--- src/rtl/mna_pkg.sv ---
// Shared constants and state encoding for the master network adapter
// request-path VC allocator.
package mna_pkg;

  localparam int NUM_VC_DEF = 8;
  localparam int FLIT_W_DEF = 37;

  localparam logic [1:0] FLIT_HEAD = 2'b10;
  localparam logic [1:0] FLIT_BODY = 2'b00;
  localparam logic [1:0] FLIT_TAIL = 2'b01;

  typedef enum logic [1:0] {
    ST_IDLE = 2'd0,
    ST_HEAD = 2'd1,
    ST_BODY = 2'd2
  } state_e;

endpackage

--- src/rtl/rr_picker.sv ---
// Combinational round-robin picker: first set request bit at or after ptr_i,
// wrapping modulo N, returned as one-hot grant plus index.
module rr_picker #(
  parameter int N  = 8,
  parameter int IW = (N > 1) ? $clog2(N) : 1
) (
  input  logic [N-1:0]  req_i,
  input  logic [IW-1:0] ptr_i,
  output logic [N-1:0]  gnt_o,
  output logic [IW-1:0] idx_o,
  output logic          valid_o
);

  function automatic logic [IW-1:0] wrap_add(input logic [IW-1:0] p, input int k);
    int s;
    s = int'(p) + k;
    if (s >= N) s = s - N;
    return s[IW-1:0];
  endfunction

  logic [IW-1:0] cand;

  always_comb begin
    gnt_o   = '0;
    idx_o   = '0;
    valid_o = 1'b0;
    cand    = '0;
    for (int k = 0; k < N; k++) begin
      cand = wrap_add(ptr_i, k);
      if (!valid_o && req_i[cand]) begin
        valid_o     = 1'b1;
        idx_o       = cand;
        gnt_o[cand] = 1'b1;
      end
    end
  end

endmodule

--- src/rtl/mna_vc_allocator.sv ---
// VC allocator and packet sequencer: grants one eligible VC per packet in
// round-robin order, holds it until the tail flit, tracks VC occupancy.
module mna_vc_allocator
  import mna_pkg::*;
#(
  parameter int NUM_VC = NUM_VC_DEF,
  parameter int FLIT_W = FLIT_W_DEF
) (
  input  logic              clk,
  input  logic              rst_n,
  input  logic              pkt_req,
  input  logic [NUM_VC-1:0] vc_mask,
  input  logic [NUM_VC-1:0] vc_on_off,
  input  logic [NUM_VC-1:0] vc_free_ret,
  input  logic              flit_valid,
  input  logic [1:0]        flit_type,
  output logic [NUM_VC-1:0] vc_grant,
  output logic              grant_valid,
  output logic [NUM_VC-1:0] vc_busy,
  output logic              err_proto,
  output state_e            dbg_state
);

  localparam int PW = (NUM_VC > 1) ? $clog2(NUM_VC) : 1;
  // The type field only exists when the flit is wide enough to carry it.
  localparam logic [1:0] TYPE_MASK = (FLIT_W >= 2) ? 2'b11 : 2'b00;

  // Handshake: flit_valid is a one-cycle qualifier sampled on every rising
  // edge while a grant is held; there is no ready, the packetizer only
  // sends once it sees vc_grant non-zero and honours vc_on_off itself.

  state_e            state_q, state_d;
  logic [NUM_VC-1:0] grant_q, grant_d;
  logic              gv_q, gv_d;
  logic [NUM_VC-1:0] busy_q, busy_d;
  logic              err_q, err_d;
  logic [PW-1:0]     ptr_q, ptr_d;

  logic [NUM_VC-1:0] elig;
  logic [NUM_VC-1:0] pick_gnt;
  logic [PW-1:0]     pick_idx;
  logic              pick_valid;
  logic [1:0]        ftype;
  logic [NUM_VC-1:0] busy_set;
  logic [NUM_VC-1:0] bad_free;
  logic [NUM_VC-1:0] held_free;
  logic              err_set;

  assign elig  = ~busy_q & vc_mask & vc_on_off;
  assign ftype = flit_type & TYPE_MASK;

  rr_picker #(.N(NUM_VC), .IW(PW)) u_picker (
    .req_i   (elig),
    .ptr_i   (ptr_q),
    .gnt_o   (pick_gnt),
    .idx_o   (pick_idx),
    .valid_o (pick_valid)
  );

  always_comb begin
    state_d   = state_q;
    grant_d   = grant_q;
    gv_d      = gv_q;
    ptr_d     = ptr_q;
    busy_set  = '0;
    err_set   = 1'b0;
    bad_free  = '0;
    held_free = '0;

    case (state_q)
      ST_IDLE: begin
        if (flit_valid) err_set = 1'b1;
        if (pkt_req && pick_valid) begin
          grant_d  = pick_gnt;
          gv_d     = 1'b1;
          busy_set = pick_gnt;
          ptr_d    = (pick_idx == PW'(NUM_VC - 1)) ? '0 : pick_idx + 1'b1;
          state_d  = ST_HEAD;
        end
      end
      ST_HEAD: begin
        if (flit_valid) begin
          if (ftype == FLIT_HEAD) state_d = ST_BODY;
          else                    err_set = 1'b1;
        end
      end
      ST_BODY: begin
        if (flit_valid) begin
          if (ftype == FLIT_TAIL) begin
            grant_d = '0;
            gv_d    = 1'b0;
            state_d = ST_IDLE;
          end else if (ftype != FLIT_BODY) begin
            err_set = 1'b1;
          end
        end
      end
      default: begin
        state_d = ST_IDLE;
        grant_d = '0;
        gv_d    = 1'b0;
      end
    endcase

    // A return for the VC still held means the router released it before
    // the tail left; keep it busy so it cannot be reallocated mid-packet.
    bad_free  = vc_free_ret & ~busy_q;
    held_free = (state_q != ST_IDLE) ? (vc_free_ret & busy_q & grant_q) : '0;
    if ((|bad_free) || (|held_free)) err_set = 1'b1;

    busy_d = (busy_q & ~(vc_free_ret & ~held_free)) | busy_set;
    err_d  = err_q | err_set;
  end

  always_ff @(posedge clk or negedge rst_n) begin
    if (!rst_n) begin
      state_q <= ST_IDLE;
      grant_q <= '0;
      gv_q    <= 1'b0;
      busy_q  <= '0;
      err_q   <= 1'b0;
      ptr_q   <= '0;
    end else begin
      state_q <= state_d;
      grant_q <= grant_d;
      gv_q    <= gv_d;
      busy_q  <= busy_d;
      err_q   <= err_d;
      ptr_q   <= ptr_d;
    end
  end

  assign vc_grant    = grant_q;
  assign grant_valid = gv_q;
  assign vc_busy     = busy_q;
  assign err_proto   = err_q;
  assign dbg_state   = state_q;

endmodule

--- config.mk ---
export PLATFORM = asap7
export DESIGN_NAME = mna_vc_allocator
export DESIGN_NICKNAME = d
export VERILOG_FILES = /design/src/rtl/mna_pkg.sv /design/src/rtl/rr_picker.sv /design/src/rtl/mna_vc_allocator.sv
export SDC_FILE = /design/constraint.sdc
export NUM_CORES = 1
export LEC_CHECK = 0
export BUFFER_PORTS_ARGS = -buffer_cell BUFx4_ASAP7_75t_R
export CORE_MARGIN = 1
export CORE_UTILIZATION = 63
export CORNER = TC
export CTS_CLUSTER_DIAMETER = 10
export DETAILED_ROUTE_END_ITERATION = 10
export GPL_ROUTABILITY_DRIVEN = 0
export GPL_TIMING_DRIVEN = 0
export PLACE_DENSITY = 0.87
export SLEW_MARGIN = 40
export SYNTH_ARGS = -nofsm -noshare
export SYNTH_HDL_FRONTEND = slang
export SYNTH_SLANG_ARGS = --single-unit
--- constraint.sdc ---
# times in ps, capacitances in fF
create_clock -name clk -period 820 [get_ports clk]
set_input_delay 123 -clock clk [delete_from_list [all_inputs] [get_ports clk]]
set_output_delay 123 -clock clk [all_outputs]
set_load 2 [all_outputs]
--- asap7_excerpts/config.mk ---
# From asap7/config.mk (excerpt)
# A value set with ?= is a default, which the design's own settings replace.
export DONT_USE_CELLS          = *x1p*_ASAP7* *xp*_ASAP7*
export DONT_USE_CELLS          += SDF* ICG*
export IO_PLACER_H             ?= M4
export IO_PLACER_V             ?= M5
export MIN_ROUTING_LAYER       ?= M2
export MIN_CLK_ROUTING_LAYER   ?= M4
export MAX_ROUTING_LAYER       ?= M7
--- asap7_excerpts/tech.lef ---
# From asap7/lef/asap7_tech_1x_201209.lef (excerpt)
LAYER M1
  TYPE ROUTING ;
  DIRECTION VERTICAL ;
  PITCH 0.036 ;
  WIDTH 0.018 ;
END M1
LAYER M2
  TYPE ROUTING ;
  DIRECTION HORIZONTAL ;
  WIDTH 0.018 ;
  PITCH 0.045 0.036 ;
END M2
LAYER M3
  TYPE ROUTING ;
  DIRECTION VERTICAL ;
  PITCH 0.036 ;
  WIDTH 0.018 ;
END M3
LAYER M4
  TYPE ROUTING ;
  DIRECTION HORIZONTAL ;
  PITCH 0.048 ;
  WIDTH 0.024 ;
END M4
LAYER M5
  TYPE ROUTING ;
  DIRECTION VERTICAL ;
  PITCH 0.048 ;
  WIDTH 0.024 ;
END M5
LAYER M6
  TYPE ROUTING ;
  DIRECTION HORIZONTAL ;
  PITCH 0.064 ;
  WIDTH 0.032 ;
END M6
LAYER M7
  TYPE ROUTING ;
  DIRECTION VERTICAL ;
  PITCH 0.064 ;
  WIDTH 0.032 ;
  TYPE ROUTING ;
  DIRECTION VERTICAL ;
END M7
# From asap7/lef/asap7sc7p5t_28_R_1x_220121a.lef (excerpt)
SITE asap7sc7p5t
  CLASS CORE ;
  SIZE 0.054 BY 0.270 ;
END asap7sc7p5t
--- asap7_excerpts/setRC.tcl ---
# From asap7/setRC.tcl (excerpt)
# Resistance in kohm and capacitance in fF, per um of wire. Final timing uses extracted values instead.
set_layer_rc -layer M2 -resistance 4.62311E-02 -capacitance 1.84542E-01
set_layer_rc -layer M3 -resistance 3.63251E-02 -capacitance 1.53955E-01
set_layer_rc -layer M4 -resistance 2.03083E-02 -capacitance 1.89434E-01
set_layer_rc -layer M5 -resistance 1.93005E-02 -capacitance 1.71593E-01
set_layer_rc -layer M6 -resistance 1.18619E-02 -capacitance 1.76146E-01
set_layer_rc -layer M7 -resistance 1.25311E-02 -capacitance 1.47030E-01
set_wire_rc -signal -resistance 3.23151E-02 -capacitance 1.73323E-01
set_wire_rc -clock -resistance 5.13971E-02 -capacitance 1.44549E-01
--- asap7_excerpts/cells.lib ---
/* Excerpt of the cell library that the flow read, with its values unchanged. It holds, for a
   selection of cell families, the type with the most instances after synthesis (run 1). Some cells
   of the worst setup path after synthesis (run 1) are included. Delay tables are given for some
   arcs of that path, cut to the rows and columns near its slews and loads. Of an arc's conditions,
   only those that set its delay on the path are kept. Units and nominal conditions, the same in
   each file, are given once. Everything else is left out. */
/* asap7/lib/NLDM/asap7sc7p5t_AO_RVT_TT_nldm_211120.lib.gz */
library (asap7sc7p5t_AO_RVT_TT_nldm_211120) {
  delay_model : table_lookup;
  capacitive_load_unit (1,ff);
  leakage_power_unit : "1pW";
  time_unit : "1ps";
  voltage_unit : "1V";
  input_threshold_pct_fall : 50;
  input_threshold_pct_rise : 50;
  nom_temperature : 25;
  nom_voltage : 0.7;
  output_threshold_pct_fall : 50;
  output_threshold_pct_rise : 50;
  slew_lower_threshold_pct_fall : 10;
  slew_lower_threshold_pct_rise : 10;
  slew_upper_threshold_pct_fall : 90;
  slew_upper_threshold_pct_rise : 90;
  operating_conditions (PVT_0P7V_25C) {
    process : 1;
    temperature : 25;
    voltage : 0.7;
  }
  lu_table_template (delay_template_7x7_x1) {
    variable_1 : input_net_transition;
    variable_2 : total_output_net_capacitance;
  }
  cell (AO21x1_ASAP7_75t_R) {
    area : 0.08748;
    leakage_power () {
      value : 121.333;
    }
    pin (Y) {
      direction : output;
      function : "(A1 * A2) + (B)";
    }
    pin (A1) {
      direction : input;
      capacitance : 0.556025;
    }
    pin (A2) {
      direction : input;
      capacitance : 0.57002;
    }
    pin (B) {
      direction : input;
      capacitance : 0.570737;
    }
  }
  cell (AO221x2_ASAP7_75t_R) {
    area : 0.16038;
    pin (Y) {
      direction : output;
      function : "(A1 * A2) + (B1 * B2) + (C)";
      timing () {
        related_pin : "A1";
        timing_sense : positive_unate;
        timing_type : combinational;
        when : "(A2 * !B1 * !B2 * !C)";
        cell_rise (delay_template_7x7_x1) {
          index_1 ("5, 10, 20");
          index_2 ("1.44, 2.88");
          values ( \
            "31.3173, 35.5232", \
            "32.7967, 36.9941", \
            "35.8768, 40.0755" \
          );
        }
      }
    }
    pin (A1) {
      direction : input;
      capacitance : 0.47135;
    }
    pin (A2) {
      direction : input;
      capacitance : 0.437134;
    }
    pin (B1) {
      direction : input;
      capacitance : 0.517559;
    }
    pin (B2) {
      direction : input;
      capacitance : 0.484716;
    }
    pin (C) {
      direction : input;
      capacitance : 0.481283;
    }
  }
}
/* asap7/lib/NLDM/asap7sc7p5t_INVBUF_RVT_TT_nldm_220122.lib.gz */
library (asap7sc7p5t_INVBUF_RVT_TT_nldm_211120) {
  cell (INVx1_ASAP7_75t_R) {
    area : 0.04374;
    leakage_power () {
      value : 51.1588;
    }
    pin (Y) {
      direction : output;
      function : "!A";
    }
    pin (A) {
      direction : input;
      capacitance : 0.619928;
    }
  }
}
/* asap7/lib/NLDM/asap7sc7p5t_OA_RVT_TT_nldm_211120.lib.gz */
library (asap7sc7p5t_OA_RVT_TT_nldm_211120) {
  cell (OAI21x1_ASAP7_75t_R) {
    area : 0.11664;
    leakage_power () {
      value : 140.085;
    }
    pin (Y) {
      direction : output;
      function : "(!A1 * !A2) + (!B)";
    }
    pin (A1) {
      direction : input;
      capacitance : 1.1124;
    }
    pin (A2) {
      direction : input;
      capacitance : 0.952497;
    }
    pin (B) {
      direction : input;
      capacitance : 1.25069;
    }
  }
}
/* asap7/lib/NLDM/asap7sc7p5t_SEQ_RVT_TT_nldm_220123.lib */
library (asap7sc7p5t_SEQ_RVT_TT_nldm_220123) {
  cell (DFFASRHQNx1_ASAP7_75t_R) {
    area : 0.37908;
    leakage_power () {
      value : 288.555;
    }
    pin (QN) {
      direction : output;
      function : "IQN";
    }
    pin (CLK) {
      direction : input;
      capacitance : 0.462899;
    }
    pin (D) {
      direction : input;
      capacitance : 0.561679;
    }
    pin (RESETN) {
      direction : input;
      capacitance : 0.73979;
    }
    pin (SETN) {
      direction : input;
      capacitance : 1.07945;
    }
    ff (IQN,IQNN) {
      clear : "!SETN";
      clocked_on : "CLK";
      next_state : "!D";
      preset : "!RESETN";
    }
  }
}
/* asap7/lib/NLDM/asap7sc7p5t_SIMPLE_RVT_TT_nldm_211120.lib.gz */
library (asap7sc7p5t_SIMPLE_RVT_TT_nldm_211120) {
  lu_table_template (delay_template_7x7_x1) {
    variable_1 : input_net_transition;
    variable_2 : total_output_net_capacitance;
  }
  cell (AND2x2_ASAP7_75t_R) {
    area : 0.08748;
    pin (Y) {
      direction : output;
      function : "(A * B)";
      timing () {
        related_pin : "A";
        timing_sense : positive_unate;
        timing_type : combinational;
        cell_fall (delay_template_7x7_x1) {
          index_1 ("10, 20, 40");
          index_2 ("1.44, 2.88");
          values ( \
            "21.725, 24.9537", \
            "25.4196, 28.5315", \
            "32.0602, 35.2617" \
          );
        }
      }
    }
    pin (A) {
      direction : input;
      capacitance : 0.483326;
    }
    pin (B) {
      direction : input;
      capacitance : 0.526322;
    }
  }
  cell (AND3x1_ASAP7_75t_R) {
    area : 0.08748;
    leakage_power () {
      value : 100.76;
    }
    pin (Y) {
      direction : output;
      function : "(A * B * C)";
    }
    pin (A) {
      direction : input;
      capacitance : 0.589755;
    }
    pin (B) {
      direction : input;
      capacitance : 0.553015;
    }
    pin (C) {
      direction : input;
      capacitance : 0.55229;
    }
  }
  cell (NAND2x1_ASAP7_75t_R) {
    area : 0.08748;
    pin (Y) {
      direction : output;
      function : "(!A) + (!B)";
      timing () {
        related_pin : "B";
        timing_sense : negative_unate;
        timing_type : combinational;
        cell_rise (delay_template_7x7_x1) {
          index_1 ("10, 20");
          index_2 ("0.72, 1.44");
          values ( \
            "10.162, 13.1686", \
            "13.3084, 16.7799" \
          );
        }
      }
    }
    pin (A) {
      direction : input;
      capacitance : 0.990183;
    }
    pin (B) {
      direction : input;
      capacitance : 0.990331;
    }
  }
  cell (OR3x1_ASAP7_75t_R) {
    area : 0.08748;
    pin (Y) {
      direction : output;
      function : "(A) + (B) + (C)";
      timing () {
        related_pin : "C";
        timing_sense : positive_unate;
        timing_type : combinational;
        cell_fall (delay_template_7x7_x1) {
          index_1 ("10, 20, 40, 80");
          index_2 ("0.72, 1.44, 2.88, 5.76");
          values ( \
            "29.074, 32.6708, 38.621, 48.8835", \
            "31.1625, 34.7543, 40.6799, 50.9759", \
            "34.8504, 38.4776, 44.4442, 54.7112", \
            "40.131, 43.9123, 50.0861, 60.5315" \
          );
        }
      }
    }
    pin (A) {
      direction : input;
      capacitance : 0.591509;
    }
    pin (B) {
      direction : input;
      capacitance : 0.553062;
    }
    pin (C) {
      direction : input;
      capacitance : 0.553348;
    }
  }
}
# The excerpt's cells in the synthesized netlist (run 1)
# lib_cell n area_um2
set synth_cell_usage {}
lappend synth_cell_usage {INVx1 33 1.443}
lappend synth_cell_usage {AND3x1 26 2.274}
lappend synth_cell_usage {DFFASRHQNx1 23 8.719}
lappend synth_cell_usage {OAI21x1 23 2.683}
lappend synth_cell_usage {AND2x2 23 2.012}
lappend synth_cell_usage {AO21x1 21 1.837}
lappend synth_cell_usage {OR3x1 16 1.400}
lappend synth_cell_usage {NAND2x1 14 1.225}
lappend synth_cell_usage {AO221x2 1 0.160}
lappend synth_cell_usage {{other types (33)} 156 19.537}
lappend synth_cell_usage {total 336 41.291}

# Worst setup path after synthesis (run 1), arc by arc
# OpenSTA, ideal clock, no wires.
dict set report synth_launch {
  kind {input to register}
  input_arrival_ps 123.0
}
# lib_cell pins edge_in_out in_slew_ps load_cap_fF arc_delay_ps t_out_ps
set synth_arcs {}
lappend synth_arcs {AND3x1 {B -> Y} {rise -> rise} 0.0 2.30 29.5 152.5}
lappend synth_arcs {AOI211x1 {A2 -> Y} {rise -> fall} 26.6 2.67 33.2 185.6}
lappend synth_arcs {OR3x1 {C -> Y} {fall -> fall} 46.0 3.76 48.4 234.1}
lappend synth_arcs {AND4x1 {D -> Y} {fall -> fall} 32.2 2.72 32.3 266.3}
lappend synth_arcs {BUFx3 {A -> Y} {fall -> fall} 21.6 5.66 28.4 294.7}
lappend synth_arcs {AND2x2 {A -> Y} {fall -> fall} 17.4 0.96 23.4 318.1}
lappend synth_arcs {AO221x1 {B1 -> Y} {fall -> fall} 8.5 1.79 32.8 350.9}
lappend synth_arcs {OR3x1 {C -> Y} {fall -> fall} 19.3 0.99 32.4 383.3}
lappend synth_arcs {NAND2x1 {B -> Y} {fall -> rise} 13.9 0.46 10.2 393.5}
lappend synth_arcs {AO221x2 {A1 -> Y} {rise -> rise} 15.4 0.56 31.9 425.4}
dict set report synth_capture {
  arrival_time_ps 425.4
  required_time_ps 799.5
  setup_slack_ps 374.2
}

==> flow_summary.toml, run 1 <==
[status]
run_status = "finished clean"

[worst_setup_path]
required_ps = 864
crit_path_max_incr_delay_ps = 75
path_class = "flop to flop"
crit_path_end_kind = "flop"
worst-path-buf-inv = 3
timing.critical_path.arrival_ps = 508
crit_path_start = "ptr_q[2]"
critical-path-slowest-cell = "DFFASRHQNx1"
crit_chain = "BUFx2, INVx1, XNOR2x2, AOI211x1, NOR2x1, AND3x1, AO21x2, OR2x2, BUFx3, NAND2x1, OAI21x1"
element_type_at_the_critical_path_start = "flop"
critical_path.reg2reg.startpoint = "ptr_q[2]"
cp_top_family = "simple AND/OR/NAND/NOR gates"
worstPathMaxFanout = 10

[global_routing]
globalRoutem2Util_pct = 30.6
grt.overflow.total = 0
grt_busiest_layer = "M2"
gr-usage-all-layers_pct = 13.1
grt_pass1_wl_mm = 1.70
grt_pass1_vias = 3387
maximum_number_of_pins_on_one_net_before_global_route_repair = 24
grt.m4_usage_pct = 4.70
m3_usage_pct = 25.8

[die]
design.portCount = 50
total_number_of_placement_rows = 29
core_sq_um = 63.0
initial_utilization_pct = 65.5
fp.dieArea_sq_um = 102
die_height_um = 10.1
die_w_um = 10.1

[drt]
drtAntennaViolNets = 0
drt-vias-per-instance = 8.20
dr_total_vias = 3847
drc = 0
post_drt_wl_per_cell_um = 2.28
drc_violation_total_after_the_first_tritonroute_iteration = 59
detail_route.first_pass.iterations = 4
postRouteWirelength_mm = 1.07

[layout]
finish.net_count = 442
final.fill_count = 340
stdcell_area_sq_um = 49.2
multi_input_comb_area_sq_um = 29.2
seq_area_sq_um = 8.72
antenna_cells = 0
drive_gt1_share_pct = 36.3
growth_of_design_area_from_synthesis_to_finish_pct = 19.2

[worst_hold_path]
worstHoldStart = "vc_grant[4]"
worst_hold_path_type = "flop to flop"

[yosys]
synth.ff_latch_count = 23
syn-mean-instance-area_sq_um = 0.123
postSynth.topFlopCell = "DFFASRHQNx1"
synthesis.instances = 336
synth-seq-area-share_pct = 21.1
ys_types = 42
post_synthesis_cell_area_sq_um = 41.3
synthArstFlopShare_pct = 100
synth-warning-count = 1

[timing]
layout_worst_path_cycle_share_pct = 56.6
final.setup.tns_ps = 0
setup_skew_after_layout_ps = 6.33
layout_min_cycle_time_ps = 464
worst_slew_margin_rel_pct = 74.7
drv_slew = 0
tightest_slew_ps = 80.9
rsz0062_at_grt = "false"
timing_hold_violations_final = 0
timing.final.setup_violations = 0
max_freq_mhz = 2150

[placed_design]
place_hpwl_um = 861
detailed_place.area_sq_um = 48.9
numPortBuffers = 49

[cts]
cts_tree = "done"
htreeDepth = 1
cts_inserted_buffers = 3
clk-insertion-delay-late_ps = 51
max-clock-path-buffers = 2
clock-root-buffer = "BUFx2"
clk_pin_slew_worst_paths_ps = 43
cts_hold_repair.buffers = 0
post_cts_resize_count = 0
number_of_sinks_driven_by_the_clock_tree = 23
post-cts-setup-buffers = 0

[power_and_ir_drop]
total_power_uw = 470
worst_ir_drop_vdd_mv = 2.23
pwr_density_cell_nw_per_um2 = 9550
leakage_uw = 0.0389

[run]
cap_viol_max_count = 0
==> synth_stat cells (all sizes together), types with 2 or more instances <==
library cell  count  area (sq um)
INV              34          1.50
AND3             26          2.27
AND2             23          2.01
DFFASRHQN        23          8.72
OA21             23          2.35
OAI21            23          2.68
AO21             22          1.94
AOI211           20          3.50
BUF              20          1.81
OR3              17          1.50
AND4             16          1.63
NAND2            14          1.22
NOR2              9         0.846
AO221             8          1.18
AO32              8         0.933
AOI21             7         0.816
OA211             6         0.700
AO211             5          1.17
AO22              5         0.671
NOR3              5         0.802
XNOR2             4         0.656
OA33              3         0.437
OR2               3         0.262
AND5              2         0.233
AOI22             2         0.292
OR4               2         0.204
==> final timing paths <==
kind	end	slack, ps	depth (start not counted)
min in group asynchronous	err_proto	70	1
worst max-delay path	vc_grant[6]	356	11
worst max register to register	vc_grant[6]	356	11
worst min-delay path	vc_grant[4]	62	1
worst min register to register	vc_grant[4]	62	1
max in group asynchronous	vc_grant[6]	722	1
==> metal layers <==
layer | wire length (um) | share of wire (%) | up-vias
M7 | 0 | 0 | -
M6 | 0 | 0 | 0
M5 | 24 | 2.2 | 0
M4 | 186 | 17 | 27
M3 | 522 | 49 | 388
M2 | 336 | 31 | 2043
M1 | - | - | 1389
==> cell type report <==
cell class                 count  area share, %
buffer                        20           3.67
clock buffer                   4          0.592
inverter                      34           3.05
multi-input combinational    258           59.3
sequential                    23           17.7
tap                           58           3.43
tie                           23           2.04
timing repair buffer          49           10.2
==> where the power goes <==
group	leakage, uW	switching, uW	internal (uW)
Clock	0.000273	10.2	5.00
Combinational	0.0350	225	171
Sequential	0.00363	14.5	44.8
==> kinds of logic (layout without fill, tap and decap cells) <==
family | Yosys count | in the layout | share of synthesized area (%)
buffers and inverters | 54 | 107 | 8.02
other | 1 | 23 | 0.106
AND/OR/NAND/NOR | 118 | 118 | 26.9
flip-flops | 23 | 23 | 21.1
XOR/XNOR | 5 | 5 | 1.98
AO/OA/AOI/OAI | 135 | 135 | 41.9
==> flip-flops by register name (all words and copies together) (netlist names) <==
name and count:
dbg_state 2, vc_busy 8, ptr_q 3, err_proto 1, vc_grant 8, grant_valid 1
==> metrics by stage <==
step	setup WS, ps	util (%)	instances	hold slack [ps]
global placement	324	77.7	465	63.3
global route	344	78.2	469	65.7
floorplan	374	-	358	60.4
CTS	365	78.2	469	61.8
detailed placement	323	77.7	465	63.9
finish	356	78.2	469	62.3
==> placed cells by master, fill, tap and decap left out, types with 4 or more instances in the layout <==
| cell | instances |
|---|---|
| NOR2x1 | 8 |
| AOI211x1 | 20 |
| OA211x2 | 6 |
| AO21x1 | 21 |
| BUFx3 | 6 |
| INVx1 | 33 |
| NAND2x1 | 14 |
| AO211x2 | 5 |
| AO32x1 | 8 |
| BUFx4 | 49 |
| AND4x1 | 16 |
| AO221x1 | 7 |
| AOI21x1 | 7 |
| AO22x1 | 4 |
| OA21x2 | 23 |
| AND3x1 | 26 |
| BUFx2 | 16 |
| OAI21x1 | 23 |
| NOR3x1 | 5 |
| TIEHIx1 | 23 |
| AND2x2 | 23 |
| OR3x1 | 16 |
| DFFASRHQNx1 | 23 |
Power figures use the tool's default switching activity.
==> run 2, diff against run 1 <==
--- a/config.mk
+++ b/config.mk
@@ -7,13 +7,13 @@
 export LEC_CHECK = 0
 export BUFFER_PORTS_ARGS = -buffer_cell BUFx4_ASAP7_75t_R
 export CORE_MARGIN = 1
-export CORE_UTILIZATION = 63
+export CORE_UTILIZATION = 53
 export CORNER = TC
 export CTS_CLUSTER_DIAMETER = 10
 export DETAILED_ROUTE_END_ITERATION = 10
 export GPL_ROUTABILITY_DRIVEN = 0
 export GPL_TIMING_DRIVEN = 0
-export PLACE_DENSITY = 0.87
+export PLACE_DENSITY = 0.78
 export SLEW_MARGIN = 40
 export SYNTH_ARGS = -nofsm -noshare
 export SYNTH_HDL_FRONTEND = slang
==> constraint.sdc (replaced) <==
# times in ps, capacitances in fF
create_clock -name clk -period 370 [get_ports clk]
set_input_delay 55.5 -clock clk [delete_from_list [all_inputs] [get_ports clk]]
set_output_delay 55.5 -clock clk [all_outputs]
set_load 2 [all_outputs]
==> flow_summary.toml, run 2 (synthesis gave the netlist of run 1 again) <==
[timing]
hold_ws_ps = 5.74
layout_worst_path_cycle_share_pct = 116
timing.final.setup_violations = 20
postLayoutSetupSlackWorst_ps = -58.0
setup_skew_after_layout_ps = 6.66
rsz0062_at_grt = "true"
tightest_slew_ps = 80.4
timing_hold_violations_final = 0
max_freq_mhz = 2340
layout_min_cycle_time_ps = 428
drv_slew = 0
worst_slew_margin_rel_pct = 74.9

[layout]
drive_gt1_share_pct = 45.0
layout.cells.most_common = "BUFx4"
growth_of_design_area_from_synthesis_to_finish_pct = 31.2
most-common-layout-cells = "49 x BUFx4, 39 x BUFx3, 33 x INVx1, 24 x AND3x1"
layout.cells.non_filler = 517
finish.net_count = 484
antenna_cells = 0

[global_routing]
gr-usage-all-layers_pct = 12.1
maximum_number_of_pins_on_one_net_before_global_route_repair = 24
grt_pass1_vias = 3576
grt_pass1_wl_mm = 1.78
grt.overflow.total = 0

[drt]
drc = 0
drtAntennaViolNets = 0
dr_total_vias = 4063
dr_wl_m4_um = 192
postRouteWirelength_mm = 1.15
drc_violation_total_after_the_first_tritonroute_iteration = 142
post_drt_wl_per_cell_um = 2.23
detail_route.wirelength.m2_um = 382
drt-vias-per-instance = 7.86
detail_route.first_pass.iterations = 4
m3RoutedLength_um = 547

[die]
core_sq_um = 75.6
initial_utilization_pct = 54.6
design.portCount = 50
die_height_um = 10.8
fp.dieArea_sq_um = 117
die_w_um = 10.8
total_number_of_placement_rows = 32

[power_and_ir_drop]
pwr_density_cell_nw_per_um2 = 22500
worst_ir_drop_vdd_mv = 6.40
leakage_uw = 0.0463

[status]
failed_checks = "setup timing"
run_status = "finished, violations left"

[worst_setup_path]
element_type_at_the_critical_path_start = "flop"
crit_path_end_kind = "flop"
required_ps = 406
worstPathMaxFanout = 7
timing.critical_path.arrival_ps = 464
path_class = "flop to flop"

[cts]
clk_pin_slew_worst_paths_ps = 42
cts_inserted_buffers = 3
clk-insertion-delay-late_ps = 51
number_of_sinks_driven_by_the_clock_tree = 23
cts_tree = "done"
htreeDepth = 1
max-clock-path-buffers = 2
cts_hold_repair.buffers = 0
clock-root-buffer = "BUFx2"

[placed_design]
numPortBuffers = 49
placed_cells = 471
place_hpwl_um = 846

[run]
cap_viol_max_count = 0

[worst_hold_path]
worst_hold_path_type = "input pin to asynchronous set/reset pin"
==> run 2: changes by cell type in the layout (fill, tap and decap cells not counted), sizes merged <==
cell,delta
BUF,+42
==> run 2: area by class of cell <==
| class | instances | area [sq um] |
|---|---|---|
| Timing Repair Buffer | 91 | 8.88 |
| Buffer | 20 | 2.04 |
| Tie cell | 23 | 1.01 |
| Sequential cell | 23 | 8.72 |
| Multi-Input combinational cell | 258 | 29.7 |
| Fill cell | 403 | 21.4 |
| Tap cell | 64 | 1.87 |
| Clock buffer | 4 | 0.423 |
| Inverter | 34 | 1.50 |
==> run 2: final timing paths <==
| kind | slack [ps] | startpoint | to | cells after the start |
|---|---|---|---|---|
| min in group clk | 30 | vc_free_ret[2] | vc_busy[2] | 3 |
| hold / removal | 6 | rst_n | vc_grant[5] | 1 |
| setup / recovery | -58 | ptr_q[1] | ptr_q[2] | 11 |
| hold reg to reg | 61 | vc_grant[2] | vc_grant[2] | 1 |
| setup reg to reg | -58 | ptr_q[1] | ptr_q[2] | 11 |
| max in group asynchronous | 343 | rst_n | ptr_q[1] | 1 |
==> run 2: critical path, stage by stage (launching register included) <==
cell	delay, ps
DFFASRHQNx1	65
BUFx6f	26
BUFx12f	20
AND4x2	39
AOI211x1	19
OR3x2	48
OA211x2	42
AO221x1	30
OR3x1	28
OR4x1	45
NAND2x1	16
AO221x2	32
==> run 2: report_power, final <==
group / total [uW] / internal [uW] / switching [uW]
Sequential: 129 / 99.3 / 29.7
Clock: 42.6 / 19.7 / 22.9
Combinational: 1040 / 499 / 545
Total: 1220 / 618 / 598
==> run 2: through the flow <==
step	total power [uW]	area (sq um)	setup WS (ps)	TNS [ps]	util, %
2_1_floorplan	857	42.6	-40.1	-509	-
3_3_place_gp	993	49.5	-71.6	-1140	65.4
3_5_place_dp	998	49.5	-71.0	-1164	65.4
4_1_cts	1180	53.7	-52.8	-800	71.1
5_1_grt	1250	54.2	-65.3	-1080	71.7
6_report	1220	54.2	-58.0	-906	71.7
==> run 2: repair_timing <==
item	CTS	global route
resized for setup	15	3
gates cloned	3	0
setup buffers	35	4
endpoints found under the setup margin	21	21
pin swaps	32	7
==> run 2: layer usage <==
layer	global-route usage, %	share of wire (%)	up-vias
M4	2.83	17	40
M7	0	0	-
M5	2.43	2.8	0
M3	23.8	47	414
M1	-	-	1473
M6	0	0	0
M2	29.4	33	2136
==> run 3, diff against run 2 <==
--- a/config.mk
+++ b/config.mk
@@ -6,15 +6,14 @@
 export NUM_CORES = 1
 export LEC_CHECK = 0
 export BUFFER_PORTS_ARGS = -buffer_cell BUFx4_ASAP7_75t_R
-export CORE_MARGIN = 1
-export CORE_UTILIZATION = 53
+export CORE_MARGIN = 3
+export CORE_UTILIZATION = 58
 export CORNER = TC
 export CTS_CLUSTER_DIAMETER = 10
 export DETAILED_ROUTE_END_ITERATION = 10
 export GPL_ROUTABILITY_DRIVEN = 0
 export GPL_TIMING_DRIVEN = 0
-export PLACE_DENSITY = 0.78
-export SLEW_MARGIN = 40
+export PLACE_DENSITY = 0.81
 export SYNTH_ARGS = -nofsm -noshare
 export SYNTH_HDL_FRONTEND = slang
 export SYNTH_SLANG_ARGS = --single-unit
==> constraint.sdc (replaced) <==
# times in ps, capacitances in fF
create_clock -name clk -period 470 [get_ports clk]
set_input_delay 70.5 -clock clk [delete_from_list [all_inputs] [get_ports clk]]
set_output_delay 70.5 -clock clk [all_outputs]
set_load 2 [all_outputs]
==> flow_summary.toml, run 3 (synthesis gave the netlist of run 1 again) <==
[layout]
most-common-layout-cells = "49 x BUFx4, 33 x INVx1, 26 x AND3x1"
final.fill_count = 397
seq_area_sq_um = 8.72
drive_gt1_share_pct = 36.6
antenna_cells = 0
layout.cells.most_common = "BUFx4"
multi_input_comb_area_sq_um = 29.2
layout.cells.non_filler = 473
growth_of_design_area_from_synthesis_to_finish_pct = 19.8
finish.net_count = 444

[cts]
cts_hold_repair.buffers = 0
clk_pin_slew_worst_paths_ps = 39
cts_tree = "done"
max-clock-path-buffers = 2
htreeDepth = 1
cts_inserted_buffers = 3
number_of_sinks_driven_by_the_clock_tree = 23
post-cts-setup-buffers = 0
clk-insertion-delay-late_ps = 49
post_cts_resize_count = 0
clock-root-buffer = "BUFx2"

[die]
fp.dieArea_sq_um = 208
core_sq_um = 67.8
design.portCount = 50
initial_utilization_pct = 60.9
die_w_um = 14.4
die_height_um = 14.4
total_number_of_placement_rows = 30

[worst_setup_path]
cp_top_family = "simple AND/OR/NAND/NOR gates"
ff2ff_setup_slack_ps = 15
crit_path_end_kind = "flop"
timing.critical_path.arrival_ps = 484
required_ps = 499
crit_path_start = "ptr_q[1]"
crit-reg2reg-capture = "vc_grant[6]"
crit_path_max_incr_delay_ps = 70
element_type_at_the_critical_path_start = "flop"
critical_path.reg2reg.startpoint = "ptr_q[1]"
path_class = "flop to flop"
worst-path-buf-inv = 3
reg2regPathDepth = 12
worstPathMaxFanout = 10
cp_common_cell = "AND4x1"
crit_chain = "BUFx6f, BUFx12f, AND4x1, AOI211x1, AO211x2, AND4x1, AND3x1, AO21x2, OR2x2, BUFx3, NAND2x1, OAI21x1"
critical-path-slowest-cell = "DFFASRHQNx1"

[timing]
drv_slew = 0
setup_skew_after_layout_ps = 5.37
max_freq_mhz = 2200
timing_hold_violations_final = 0
tightest_slew_ps = 77.6
timing.final.setup_violations = 0
layout_worst_path_cycle_share_pct = 96.8
worst_slew_margin_rel_pct = 75.7
rsz0062_at_grt = "false"
layout_min_cycle_time_ps = 455
final.setup.tns_ps = 0

[drt]
postRouteWirelength_mm = 1.16
drtAntennaViolNets = 0
drc = 0
drt-vias-per-instance = 8.08
post_drt_wl_per_cell_um = 2.44
dr_total_vias = 3824
detail_route.first_pass.iterations = 4
drc_violation_total_after_the_first_tritonroute_iteration = 152

[power_and_ir_drop]
pwr_density_cell_nw_per_um2 = 16600
total_power_uw = 821
sequentialPowerShare_pct = 12.5
leakage_uw = 0.0391
power.share.clock_pct = 3.1
switching_share_pct = 52.7
combinationalPowerShare_pct = 84.4
power_report.internal_total_uw = 388
netSwitchingPower_uw = 433
worst_ir_drop_vdd_mv = 3.92

[global_routing]
grt_pass1_vias = 3328
gr-usage-all-layers_pct = 6.38
grt.overflow.total = 0
maximum_number_of_pins_on_one_net_before_global_route_repair = 24
grt_pass1_wl_mm = 1.77

[placed_design]
numPortBuffers = 49
place_hpwl_um = 941
placed_cells = 467

[worst_hold_path]
worst_hold_path_type = "input pin to asynchronous set/reset pin"

[status]
run_status = "finished clean"

[run]
cap_viol_max_count = 0
==> run 3: stage by stage <==
stage	area, sq um	worst slack [ps]	hold WS, ps	util (%)
detailed placement	49.0	19.4	64.5	72.3
global placement	49.0	19.8	63.8	72.3
finish	49.5	15.2	20.9	73.0
CTS	49.3	15.4	22.3	72.7
global route	49.5	0.321	17.7	73.0
floorplan	42.3	58.7	49.3	-
==> run 3: metal layers <==
metal | vias to the layer above | global-route usage (%) | wire length, um
M7 | - | 0 | 0
M6 | 0 | 0 | 0
M5 | 0 | 1.56 | 39
M4 | 29 | 2.04 | 183
M3 | 366 | 11.6 | 507
M2 | 2035 | 15.7 | 424
M1 | 1394 | - | -
==> run 3: cell type report <==
type,count,area share (%)
timing repair buffer,51,10.5
tie,23,2.03
clock buffer,4,0.589
multi-input combinational,258,59.1
inverter,34,3.04
buffer,20,3.65
sequential,23,17.6
tap,60,3.54
==> run 3: worst register-to-register path, stage by stage (launching register included) <==
cell         delay, ps
DFFASRHQNx1         70
BUFx6f              28
BUFx12f             22
AND4x1              25
AOI211x1            30
AO211x2             40
AND4x1              45
AND3x1              39
AO21x2              32
OR2x2               24
BUFx3               25
NAND2x1             31
OAI21x1             23
==> run 3: worst max-delay path by stage <==
stage	end	slack (ps)	cells past startpoint
6_report	vc_grant[6]	15	12
5_1_grt	vc_grant[1]	0.3	12
4_1_cts	vc_busy[1]	15	11
3_5_place_dp	ptr_q[2]	19	10
3_3_place_gp	ptr_q[2]	20	10
2_1_floorplan	ptr_q[2]	59	10
==> run 3: power groups by stage <==
| stage | clock [uW] | sequential (uW) | combinational, uW |
|---|---|---|---|
| floorplan | 0 | 99.8 | 570 |
| global placement | 0 | 105 | 675 |
| detailed placement | 0 | 105 | 677 |
| CTS | 26.1 | 103 | 681 |
| global route | 27.8 | 104 | 721 |
| finish | 25.8 | 102 | 693 |
